**src/rtl/prog_pkg.sv**
```systemverilog
// Shared definitions for the program loader and the processor side that
// consumes the loaded image: loader states, word width and byte order.
package prog_pkg;

  // Program memory word width; one word is two stream bytes.
  localparam int PROG_DATA_W = 16;

  // Byte order inside a word: the first payload byte is the high byte.
  localparam int HI_BYTE_LSB = 8;
  localparam int LO_BYTE_LSB = 0;

  typedef enum logic [2:0] {
    ST_IDLE = 3'd0,
    ST_LEN  = 3'd1,
    ST_HI   = 3'd2,
    ST_LO   = 3'd3,
    ST_CSUM = 3'd4,
    ST_DONE = 3'd5
  } prog_state_e;

  // Assemble a memory word from its two stream bytes.
  function automatic logic [PROG_DATA_W-1:0] pack_word(input logic [7:0] hi,
                                                       input logic [7:0] lo);
    logic [PROG_DATA_W-1:0] w;
    w = '0;
    w[HI_BYTE_LSB +: 8] = hi;
    w[LO_BYTE_LSB +: 8] = lo;
    return w;
  endfunction

endpackage

```
**src/rtl/prog_loader.sv**
```systemverilog
// Byte-stream program loader: parses ADDR, LEN, LEN x {HI,LO} (and an
// optional CSUM byte) and writes the words into program memory.
// Optional trailing checksum byte is enabled by defining PROG_LOADER_CSUM_EN.
module prog_loader
  import prog_pkg::*;
#(
  parameter int ADDR_W = 8,
  parameter int DATA_W = PROG_DATA_W
) (
  input  logic              clk,
  input  logic              rst,
  input  logic              in_valid,
  input  logic [7:0]        in_data,
  output logic              in_ready,
  output logic              mem_we,
  output logic [ADDR_W-1:0] mem_addr,
  output logic [DATA_W-1:0] mem_wdata,
  output logic              busy,
  output logic              done,
  output logic              err
);

  // State entered once the payload (or a zero LEN) has been consumed.
`ifdef PROG_LOADER_CSUM_EN
  localparam prog_state_e TAIL_ST = ST_CSUM;
`else
  localparam prog_state_e TAIL_ST = ST_DONE;
`endif

  prog_state_e       state_q;
  logic [ADDR_W-1:0] addr_q;
  logic [ADDR_W-1:0] addr_d;
  logic [7:0]        cnt_q;
  logic [7:0]        hi_q;
  logic              mem_we_q;
  logic [ADDR_W-1:0] mem_addr_q;
  logic [DATA_W-1:0] mem_wdata_q;
  logic              accept;

`ifdef PROG_LOADER_CSUM_EN
  logic [7:0]        csum_q;
  logic              err_q;
  assign err = err_q;
`else
  assign err = 1'b0;
`endif

  // Reset gates in_ready directly so no byte is taken while rst is high.
  assign in_ready  = ~rst && (state_q != ST_DONE);
  assign accept    = in_valid && in_ready;
  assign busy      = (state_q != ST_IDLE);
  assign done      = (state_q == ST_DONE);
  assign mem_we    = mem_we_q;
  assign mem_addr  = mem_addr_q;
  assign mem_wdata = mem_wdata_q;

  // Next write address wraps naturally at 2^ADDR_W.
  assign addr_d = addr_q + ADDR_W'(1);

  // Frame parser FSM with registered memory-write outputs.
  always_ff @(posedge clk or posedge rst) begin
    if (rst) begin
      state_q     <= ST_IDLE;
      addr_q      <= '0;
      cnt_q       <= '0;
      hi_q        <= '0;
      mem_we_q    <= 1'b0;
      mem_addr_q  <= '0;
      mem_wdata_q <= '0;
`ifdef PROG_LOADER_CSUM_EN
      csum_q      <= '0;
      err_q       <= 1'b0;
`endif
    end else begin
      mem_we_q <= 1'b0;
      case (state_q)
        ST_IDLE: if (accept) begin
          addr_q  <= ADDR_W'(in_data);
          state_q <= ST_LEN;
`ifdef PROG_LOADER_CSUM_EN
          csum_q  <= in_data;
          err_q   <= 1'b0;
`endif
        end
        ST_LEN: if (accept) begin
          cnt_q   <= in_data;
          state_q <= (in_data == 8'd0) ? TAIL_ST : ST_HI;
`ifdef PROG_LOADER_CSUM_EN
          csum_q  <= csum_q + in_data;
`endif
        end
        ST_HI: if (accept) begin
          hi_q    <= in_data;
          state_q <= ST_LO;
`ifdef PROG_LOADER_CSUM_EN
          csum_q  <= csum_q + in_data;
`endif
        end
        ST_LO: if (accept) begin
          mem_we_q    <= 1'b1;
          mem_addr_q  <= addr_q;
          mem_wdata_q <= DATA_W'(pack_word(hi_q, in_data));
          addr_q      <= addr_d;
          cnt_q       <= cnt_q - 8'd1;
          state_q     <= (cnt_q == 8'd1) ? TAIL_ST : ST_HI;
`ifdef PROG_LOADER_CSUM_EN
          csum_q      <= csum_q + in_data;
`endif
        end
`ifdef PROG_LOADER_CSUM_EN
        ST_CSUM: if (accept) begin
          err_q   <= (in_data != csum_q);
          state_q <= ST_DONE;
        end
`endif
        ST_DONE: state_q <= ST_IDLE;
        default: state_q <= ST_IDLE;
      endcase
    end
  end

endmodule

```
**config.mk**
```make
export PLATFORM = ihp-sg13g2
export DESIGN_NAME = prog_loader
export DESIGN_NICKNAME = d
export VERILOG_FILES = /design/src/rtl/prog_pkg.sv /design/src/rtl/prog_loader.sv
export SDC_FILE = /design/constraint.sdc
export NUM_CORES = 1
export LEC_CHECK = 0
export ABC_AREA = 1
export BUFFER_PORTS_ARGS = -buffer_cell sg13g2_buf_2
export CAP_MARGIN = 20
export CORE_MARGIN = 25
export CORE_UTILIZATION = 55
export DETAILED_ROUTE_END_ITERATION = 16
export PLACE_DENSITY = 0.89
export SLEW_MARGIN = 40
export SYNTH_ARGS = -nofsm -noshare
export SYNTH_HDL_FRONTEND = slang
export SYNTH_SLANG_ARGS = --single-unit
```
**constraint.sdc**
```tcl
create_clock -name clk -period 1.8 [get_ports clk]
set_input_delay 0.36 -clock clk [delete_from_list [all_inputs] [get_ports clk]]
set_output_delay 0.36 -clock clk [all_outputs]
set_load 0.02 [all_outputs]
```
==> results of run 1 <==
cell usage after synthesis (2+ instances only):
cell type  number  area share, %
nor2_1         40            6.5
nor3_2          2           0.73
o21ai_1        24            4.8
nand3_1        14            2.8
mux2_1          8            3.2
inv_1          32            3.9
buf_2           8            1.6
nand2_2         2           0.48
nor3_1          3           0.61
nand2b_1        2           0.40
a22oi_1         4           0.97
inv_2           3           0.48
nand4_1         2           0.48
nand2_1        48            7.8
nor4_1          4           0.97
nor2_2          3           0.73
dfrbpq_1       52             57
a21oi_1        26            5.2
kinds of logic after synthesis:
kind of cell / after synthesis / share of synthesized area, %
xor gates and xnor gates: 1 / 0.323
buffers and inverters: 46 / 6.90
DFF: 52 / 56.7
AOI/OAI and AO/OA: 54 / 11.1
muxes: 8 / 3.23
other: 1 / 0.161
and+or+nand+nor: 121 / 21.6
cells in the final DEF, fill, tap and decap left out, drive strengths merged:
cell type	Yosys	layout
mux2	8	8
o21ai	24	24
nand2b	2	2
dfrbpq	52	52
nor3	5	5
nand4	2	2
a22oi	4	4
a21oi	26	26
nor2	43	43
buf	10	70
nor2b	1	1
nand3	14	14
nand2	50	50
xnor2	1	1
tielo	1	1
inv	36	40
nor4	4	4
final timing paths:
kind / slack [ns] / depth (start not counted) / end
setup / recovery: 0.41 / 8 / mem_addr[2]
hold / removal: 0.30 / 2 / hi_q[6]
hold reg to reg: 0.30 / 2 / hi_q[6]
max in group asynchronous: 0.89 / 4 / state_q[1]
setup reg to reg: 0.41 / 8 / mem_addr[2]
min in group asynchronous: 0.41 / 2 / state_q[2]
critical path, stage by stage, from the launching register on:
cell	delay, ns
dfrbpq_1	0.28
nor3_2	0.10
nor2_2	0.07
nand2_1	0.11
nor2_2	0.15
buf_1	0.19
buf_1	0.20
nor2_1	0.07
a21oi_1	0.08
state kept, by name, indices dropped and copies added (netlist names):
register,flops
addr_q,8
cnt_q,8
hi_q,8
mem_addr,8
mem_wdata,16
mem_we,1
state_q,3
layer usage:
| layer | track usage [%] | vias to the layer above | share of wire (%) |
|---|---|---|---|
| Metal2 | 17.0 | 947 | 52 |
| Metal3 | 8.49 | 85 | 42 |
| Metal1 | - | 1085 | - |
| Metal4 | 0 | 0 | 5.8 |
| Metal5 | 0 | - | 0 |
through the flow:
stage / setup slack [ns] / instances
after global placement: 0.461 / 334
after CTS: 0.407 / 347
after global routing: 0.280 / 347
after floorplan: 0.322 / 283
after detailed placement: 0.349 / 334
final: 0.408 / 347
power by group:
| part | switching [mW] | total, mW | internal, mW |
|---|---|---|---|
| registers | 0.204 | 2.45 | 2.25 |
| logic | 0.622 | 1.01 | 0.386 |
| clock network | 0.242 | 0.433 | 0.191 |
| total | 1.07 | 3.89 | 2.82 |
area by class of cell:
cell class / count / area, sq um
Multi-Input combinational cell: 184 / 1630
Clock inverter: 4 / 21.8
Sequential cell: 52 / 2550
Tie cell: 1 / 7.26
Inverter: 36 / 207
Timing Repair Buffer: 61 / 512
Fill cell: 368 / 2750
Clock buffer: 9 / 131
==> run metrics, run 1 <==
crit path DAT=1.50 ns; n_taps=0; Residual DRC=0; first-pass GRT wire length=13.4 mm; Sink Count=52; sequential area share after synthesis=56.7%; Metal3 Routed Length=3.56 mm; share of cells above drive strength 1=16.7%; post-DR wirelength/cell=24.5 um; die area=0.0197 sq mm; FP Rows=23; Setup CP Type=flip-flop to flip-flop; hold buffers post-CTS=0; vias in the first global route=2083; I/O Buffers=38; leakage power=202 nW; ys flop type=dfrbpq_1; Slew Limit Fails=0; Detail Route Antenna Nets=0; initial core utilization=57.6%; clk root buf=buf_4; CP max FO=8; Core Area=0.00780 sq mm; crit end category=flip-flop; Post-Syn Nets=294; Tcrit/Tclk final=77.3%; GRT Total Usage=6.11%; hold crit path type=flip-flop to flip-flop; RR Startpoint=state_q[1]; CP required=1.90 ns; DR WL Metal4=495 um; RSZ-0062 raised after global routing=no; Avg Synthesized Cell Area=15.9 sq um; Cell Pwr Density=770 mW/mm^2; clk buf depth=2; Clock transition at path regs=0.05 ns; total of max-cap violations=0; Area Overhead vs Synth=12.5%; cell area after layout=0.00505 sq mm; DRT Pass-1 Iters=4; Syn Std Cell Area=0.00449 sq mm; setup_tns=0 ns; Fin Hold WS=0.300 ns; die height=140 um; CTS H-tree lvls=3; Netlist cell types=24; Post-CTS Setup Bufs=0; largest net degree at the start of global routing=9; FMAX=0.719 GHz; Tmin final=1.39 ns; # diodes=0; Final nets=356; TritonCTS buffer count=9; status=completed; Hold Vio Cnt, Final=0; Critical Path Start=state_q[1]; synth warn=1; Clock Latency Late Sink=0.23 ns; final core occ=64.8%; Die X=140 um; max-fanout violation count=0; DR iter-0 viols=174; startpoint class of the critical path=flip-flop; cell count after synthesis=283; Slew HR=88.8%; wire length on Metal2=4.44 mm; Area after DPL=0.00490 sq mm; routability cong.=0.506; Max VDD drop=6620 uV; drt via density=6.10; initial antenna violation count=0; gr ovfl total=0; worst slew pin tran=0.280 ns; Ports=40; final setup violating endpoints=0; DR vias=2117; Clock Skew=0.00598 ns; CTS tree=built; number of synthesized register bits=52; CTS resizes=0; final WL=8.49 mm; min-delay src=hi_q[6]; Pwr Total=3.89 mW; post-detail-place hpwl=6.96 mm
Power figures use the tool's default switching activity.
==> inputs of run 2 (changes only) <==
--- a/config.mk
+++ b/config.mk
@@ -9,9 +9,9 @@
 export BUFFER_PORTS_ARGS = -buffer_cell sg13g2_buf_2
 export CAP_MARGIN = 20
 export CORE_MARGIN = 25
-export CORE_UTILIZATION = 55
+export CORE_UTILIZATION = 51
 export DETAILED_ROUTE_END_ITERATION = 16
-export PLACE_DENSITY = 0.89
+export PLACE_DENSITY = 0.87
 export SLEW_MARGIN = 40
 export SYNTH_ARGS = -nofsm -noshare
 export SYNTH_HDL_FRONTEND = slang
==> constraint.sdc (replaced) <==
create_clock -name clk -period 1.2 [get_ports clk]
set_input_delay 0.24 -clock clk [delete_from_list [all_inputs] [get_ports clk]]
set_output_delay 0.24 -clock clk [all_outputs]
set_load 0.02 [all_outputs]
==> run 2 against run 1 <==
  * Critical path depth increased by 1
  * Final area increased by 1.6%
  * Clock-buffer cell count unchanged
  * Flip-flop and latch count unchanged
  * Sequential power increased by 49%
  * Sequential share of layout area decreased by 0.78 points
  * Core utilization decreased by 4.0 points
  * Highest routed layer unchanged
==> run metrics, run 2 (synthesis results as in run 1) <==
status=completed; Clock transition at path regs=0.05 ns (about the same); post-detail-place hpwl=6.44 mm (-7.6%); FMAX=0.888 GHz (+24%); max-fanout violation count=0 (unchanged); final setup violating endpoints=0 (unchanged); Slowest Stage Delay on Critical Path=0.20 ns (-0.08 ns); routability cong.=0.497 (-1.7%); initial core utilization=53.2% (-4.4 points); CTS H-tree lvls=3 (unchanged); net switching power=1.54 mW (+45%); critical-path cell list=inv_2 -> nand2_2 -> nor2_2 -> inv_2 -> nor2_2 -> buf_4 -> buf_1 -> nor2_1 -> a21oi_1; min-delay src=in_data[0]; cell depth of the worst min-delay path=3 (+1); crit path DAT=1.23 ns (-0.27 ns); Detail Route Antenna Nets=0 (unchanged); Setup CP Type=flip-flop to flip-flop; Cell Pwr Density=1130 mW/mm^2 (+47%); Worst Reg-to-Reg Cells=9 (+1); most frequent cells in the layout=52 x dfrbpq_1, 47 x nand2_1, 42 x buf_2, 40 x nor2_1, 35 x inv_1; DR iter-0 viols=160 (-8.0%); CP max FO=7 (-1); Die X=144 um (+2.5%); Tmin final=1.13 ns (-0.265 ns); Ports=40 (unchanged); Storage cell area=0.00255 sq mm (unchanged); I/O Buffers=38 (unchanged); hold crit path type=input port to flip-flop; first-pass GRT wire length=12.7 mm (-5.3%); die area=0.0207 sq mm (+5.0%); slowest CP cell=dfrbpq_1; drt via density=5.87 (-3.7%); share of cells above drive strength 1=18.7% (+2.0 points); gr ovfl total=0 (unchanged); Setup WS post-layout=0.0733 ns (-0.335 ns); post-DR wirelength/cell=22.7 um (-7.5%); final WL=8.00 mm (-5.9%); DR WL Metal4=468 um (-5.5%); sw frac=26.6% (-0.83 points); worst reg2reg setup slack=0.07 ns (-0.34 ns); initial antenna violation count=0 (unchanged); Clock Skew=0.00572 ns (-0.000261 ns); Internal Power=4.26 mW (+51%); max reg flops=16 (unchanged); Critical Path Start=state_q[2]; Sink Count=52 (unchanged); RR Startpoint=state_q[2]; Slew Limit Fails=0 (unchanged); # diodes=0 (unchanged); Metal3 Routed Length=3.65 mm (+2.5%); Pwr Total=5.80 mW (+49%); Post-CTS Setup Bufs=0 (unchanged); startpoint class of the critical path=flip-flop; Residual DRC=0 (unchanged); clock power share=11.1% (about the same); Slew HR=90.2% (+1.3 points); n_taps=0 (unchanged); clk buf depth=2 (unchanged); Reg power frac=62.7% (-0.3 points); total of max-cap violations=0 (unchanged); CTS tree=built; setup_tns=0 ns (unchanged); # fillers=435 (+18%); TritonCTS buffer count=9 (unchanged); DRT Pass-1 Iters=4 (unchanged); largest net degree at the start of global routing=9 (unchanged); Area Overhead vs Synth=14.3%; hold buffers post-CTS=0 (unchanged); Core Area=0.00845 sq mm (+8.3%); CP required=1.31 ns (-0.59 ns); clk root buf=buf_4; wire length on Metal2=3.88 mm (-13%); DR vias=2073 (-2.1%); hold path endpoint=mem_wdata[0]; FP Rows=24 (+4.3%); RSZ-0062 raised after global routing=yes; leakage power=234 nW (+16%); die height=144 um (+2.5%); commonest non-fill, non-tap cell in the layout=dfrbpq_1; R2R Path End=mem_addr[3]; Max VDD drop=6810 uV (+2.9%); crit end category=flip-flop; Final nets=362 (+1.7%); multi-input logic area=0.00163 sq mm (+0.22%); Setup WS pre-CTS=0.0516 ns (-0.298 ns); Hold Vio Cnt, Final=0 (unchanged); Gate power share=26.2% (+0.3 points); vias in the first global route=2028 (-2.6%); worst slew pin tran=0.247 ns (-0.0327 ns); GRT Total Usage=5.62% (-0.50 points); Fin Hold WS=0.218 ns (-0.0812 ns); Tcrit/Tclk final=93.9% (+17 points); Clock Latency Late Sink=0.23 ns (about the same); final core occ=60.8% (-4.0 points)
-- run 2: cell types whose count changed in the layout (fill, tap and decap cells not counted) --
cell / before / now
nand2_2: 2 / 3
buf_2: 38 / 42
nand2_1: 48 / 47
inv_1: 36 / 35
buf_4: 9 / 10
buf_8: 0 / 1
inv_2: 3 / 4
-- run 2: worst max path at each step --
stage                          endpoint  slack [ns]  cells after the start
after global routing          addr_q[0]      -0.008                      8
final                       mem_addr[3]        0.07                      9
after detailed placement    mem_addr[3]        0.05                      8
after CTS                   mem_addr[3]        0.06                      9
after global placement    mem_wdata[11]        0.10                      6
after floorplan           mem_wdata[10]        0.12                      6
-- run 2: area by class of cell --
class	count	area share, %
Clock buffer	9	2.54
Clock inverter	4	0.424
Inverter	36	4.06
Multi-Input combinational cell	184	31.8
Sequential cell	52	49.6
Tie cell	1	0.141
Timing Repair Buffer	67	11.4
-- run 2: worst max-delay path: cells and delay by family (launching register included) --
| kind | cells | cell delay, ns |
|---|---|---|
| AOI/OAI and AO/OA | 1 | 0.07 |
| buffers and inverters | 4 | 0.41 |
| and+or+nand+nor | 4 | 0.33 |
| DFF | 1 | 0.20 |
-- run 2: layer usage --
| layer | share of wire (%) | vias up | GRT usage [%] |
|---|---|---|---|
| Metal1 | - | 1098 | - |
| Metal2 | 49 | 910 | 14.3 |
| Metal3 | 46 | 65 | 8.64 |
| Metal4 | 5.9 | 0 | 0.275 |
| Metal5 | 0 | - | 0 |
-- run 2: repair_timing --
item / 4_1_cts / 5_1_grt
gates resized for setup: 0 / 3
hold endpoints to repair: 0 / 0
endpoints found under the setup margin: 0 / 9
-- run 2: power by group through the flow --
| stage | Sequential [mW] | Clock, mW | Combinational, mW |
|---|---|---|---|
| 5_1_grt | 3.72 | 0.727 | 1.71 |
| 6_report | 3.64 | 0.644 | 1.52 |
| 3_3_place_gp | 3.67 | 0 | 1.48 |
| 3_5_place_dp | 3.68 | 0 | 1.54 |
| 4_1_cts | 3.65 | 0.657 | 1.54 |
| 2_1_floorplan | 3.84 | 0 | 0.757 |
-- run 2: metrics by stage --
step	instances	cell area, sq um
finish	353	5130
global route	353	5130
CTS	353	5120
detailed placement	340	4970
global placement	340	4970
floorplan	283	4500
==> inputs of run 3 (changes only) <==
--- a/config.mk
+++ b/config.mk
@@ -11,6 +11,7 @@
 export CORE_MARGIN = 25
 export CORE_UTILIZATION = 51
 export DETAILED_ROUTE_END_ITERATION = 16
+export MAX_ROUTING_LAYER = Metal4
 export PLACE_DENSITY = 0.87
 export SLEW_MARGIN = 40
 export SYNTH_ARGS = -nofsm -noshare
==> run 3 against run 2 <==
  * Via count grew 0.19%
  * Sequential power hardly changed
  * Combinational power is essentially flat
  * Power hardly changed
  * Flip-flop and latch count unchanged
  * Register-to-register slack hardly changed
  * Highest routed layer unchanged
==> run metrics, run 3 (synthesis results as in run 1) <==
# fillers=435 (unchanged); Detail Route Antenna Nets=0 (unchanged); hold buffers post-CTS=0 (unchanged); DR iter-0 viols=150 (-6.3%); Area after DPL=0.00497 sq mm (unchanged); Ports=40 (unchanged); commonest non-fill, non-tap cell in the layout=dfrbpq_1; die height=144 um (unchanged); Gate power share=26.2% (about the same); FP Rows=24 (unchanged); TritonCTS buffer count=9 (unchanged); sw frac=26.6% (+0.051 points); Clock Latency Late Sink=0.24 ns (about the same); final WL=7.98 mm (-0.21%); clock power share=11.1% (about the same); clk buf depth=2 (unchanged); total of max-cap violations=0 (unchanged); DRT Pass-1 Iters=4 (unchanged); Final Non-Filler Cells=353 (unchanged); clk root buf=buf_4; cell area after layout=0.00513 sq mm (unchanged); crit end category=flip-flop; placed insts=340 (unchanged); worst slew pin tran=0.259 ns (+0.0121 ns); Clock Skew=0.00736 ns (+0.00164 ns); # diodes=0 (unchanged); max reg flops=16 (unchanged); Post-CTS Setup Bufs=0 (unchanged); first-pass GRT wire length=12.7 mm (+0.28%); gr ovfl total=0 (unchanged); CP max FO=7 (unchanged); Residual DRC=0 (unchanged); Core Area=0.00845 sq mm (unchanged); Storage cell area=0.00255 sq mm (unchanged); routability cong.=0.613 (+23%); final setup violating endpoints=0 (unchanged); Area Overhead vs Synth=14.3% (unchanged); CTS tree=built; share of cells above drive strength 1=18.7% (unchanged); startpoint class of the critical path=flip-flop; Sink Count=52 (unchanged); die area=0.0207 sq mm (unchanged); Max VDD drop=6810 uV (about the same); FMAX=0.890 GHz (+0.22%); net switching power=1.55 mW (+0.26%); crit path DAT=1.23 ns (about the same); status=completed; Slew Limit Fails=0 (unchanged); Internal Power=4.26 mW (about the same); leakage power=234 nW (unchanged); cell depth of the worst min-delay path=3 (unchanged); Final nets=362 (unchanged); CP required=1.31 ns (about the same); Die X=144 um (unchanged); Setup WS pre-CTS=0.0516 ns (unchanged); most frequent cells in the layout=52 x dfrbpq_1, 47 x nand2_1, 42 x buf_2, 40 x nor2_1, 35 x inv_1; Tcrit/Tclk final=93.7% (-0.21 points); initial antenna violation count=0 (unchanged); Setup WS post-layout=0.0758 ns (+0.00252 ns); DR vias=2077 (+0.19%); hold crit path type=input port to flip-flop; Setup CP Type=flip-flop to flip-flop; Hold Vio Cnt, Final=0 (unchanged); Clock transition at path regs=0.05 ns (about the same); drt via density=5.88 (+0.19%); max-fanout violation count=0 (unchanged); post-detail-place hpwl=6.44 mm (unchanged); largest net degree at the start of global routing=9 (unchanged); final core occ=60.8% (unchanged); CTS H-tree lvls=3 (unchanged); Slew HR=89.7% (-0.48 points); vias in the first global route=2040 (+0.59%); GRT Total Usage=7.82% (+2.2 points); Reg power frac=62.7% (about the same); I/O Buffers=38 (unchanged); Cell Pwr Density=1130 mW/mm^2 (about the same); initial core utilization=53.2% (unchanged); Worst Reg-to-Reg Cells=9 (unchanged); post-DR wirelength/cell=22.6 um (-0.21%); multi-input logic area=0.00163 sq mm (unchanged); Tmin final=1.12 ns (-0.00252 ns); RSZ-0062 raised after global routing=yes; n_taps=0 (unchanged)
run 3: cell counts in the layout (fill, tap and decap cells not counted):
Identical to the previous run, type by type.
run 3: final cells by class:
type | count | share of cell area (%)
clock inverter | 4 | 0.424
sequential | 52 | 49.6
clock buffer | 9 | 2.54
timing repair buffer | 67 | 11.4
tie | 1 | 0.141
inverter | 36 | 4.06
multi-input combinational | 184 | 31.8
run 3: metal layers:
metal   wire (um)  up-vias  global-route usage [%]  share of wire [%]
Metal1          -     1098                       -                  -
Metal2       3930      918                    14.4                 49
Metal3       3640       61                    8.60                 46
Metal4        406        0                   0.275                5.1
Metal5          0        -                       -                  0
run 3: what timing repair did:
item	in CTS	in global routing
hold endpoints to repair	0	0
resized for setup	0	3
endpoints found under the setup margin	0	8
run 3: through the flow:
stage / total power, mW / hold WS (ns) / setup TNS [ns]
detailed placement: 5.21 / 0.275 / 0
global route: 6.15 / 0.209 / -0.0113
global placement: 5.15 / 0.274 / 0
CTS: 5.85 / 0.210 / 0
finish: 5.81 / 0.222 / 0
floorplan: 4.59 / 0.262 / 0
run 3: power groups by stage:
stage	registers (mW)	clock network, mW	logic, mW
2_1_floorplan	3.84	0	0.757
3_3_place_gp	3.67	0	1.48
3_5_place_dp	3.68	0	1.54
4_1_cts	3.65	0.657	1.54
5_1_grt	3.72	0.728	1.71
6_report	3.64	0.646	1.52
run 3: path summary, 6_finish.rpt:
path	start	end	slack [ns]
setup / recovery	state_q[2]	mem_addr[3]	0.08
hold / removal	in_data[0]	mem_wdata[0]	0.22
max in group asynchronous	rst	mem_wdata[11]	0.54
min in group asynchronous	rst	cnt_q[7]	0.30
hold reg to reg	addr_q[7]	addr_q[7]	0.29
setup reg to reg	state_q[2]	mem_addr[3]	0.08
run 3: critical path, cell delays in order, from the launching register on:
cell and delay [ns]:
dfrbpq_1 0.20, inv_2 0.05, nand2_2 0.06, nor2_2 0.10
inv_2 0.08, nor2_2 0.11, buf_4 0.15, buf_1 0.12
nor2_1 0.06, a21oi_1 0.07
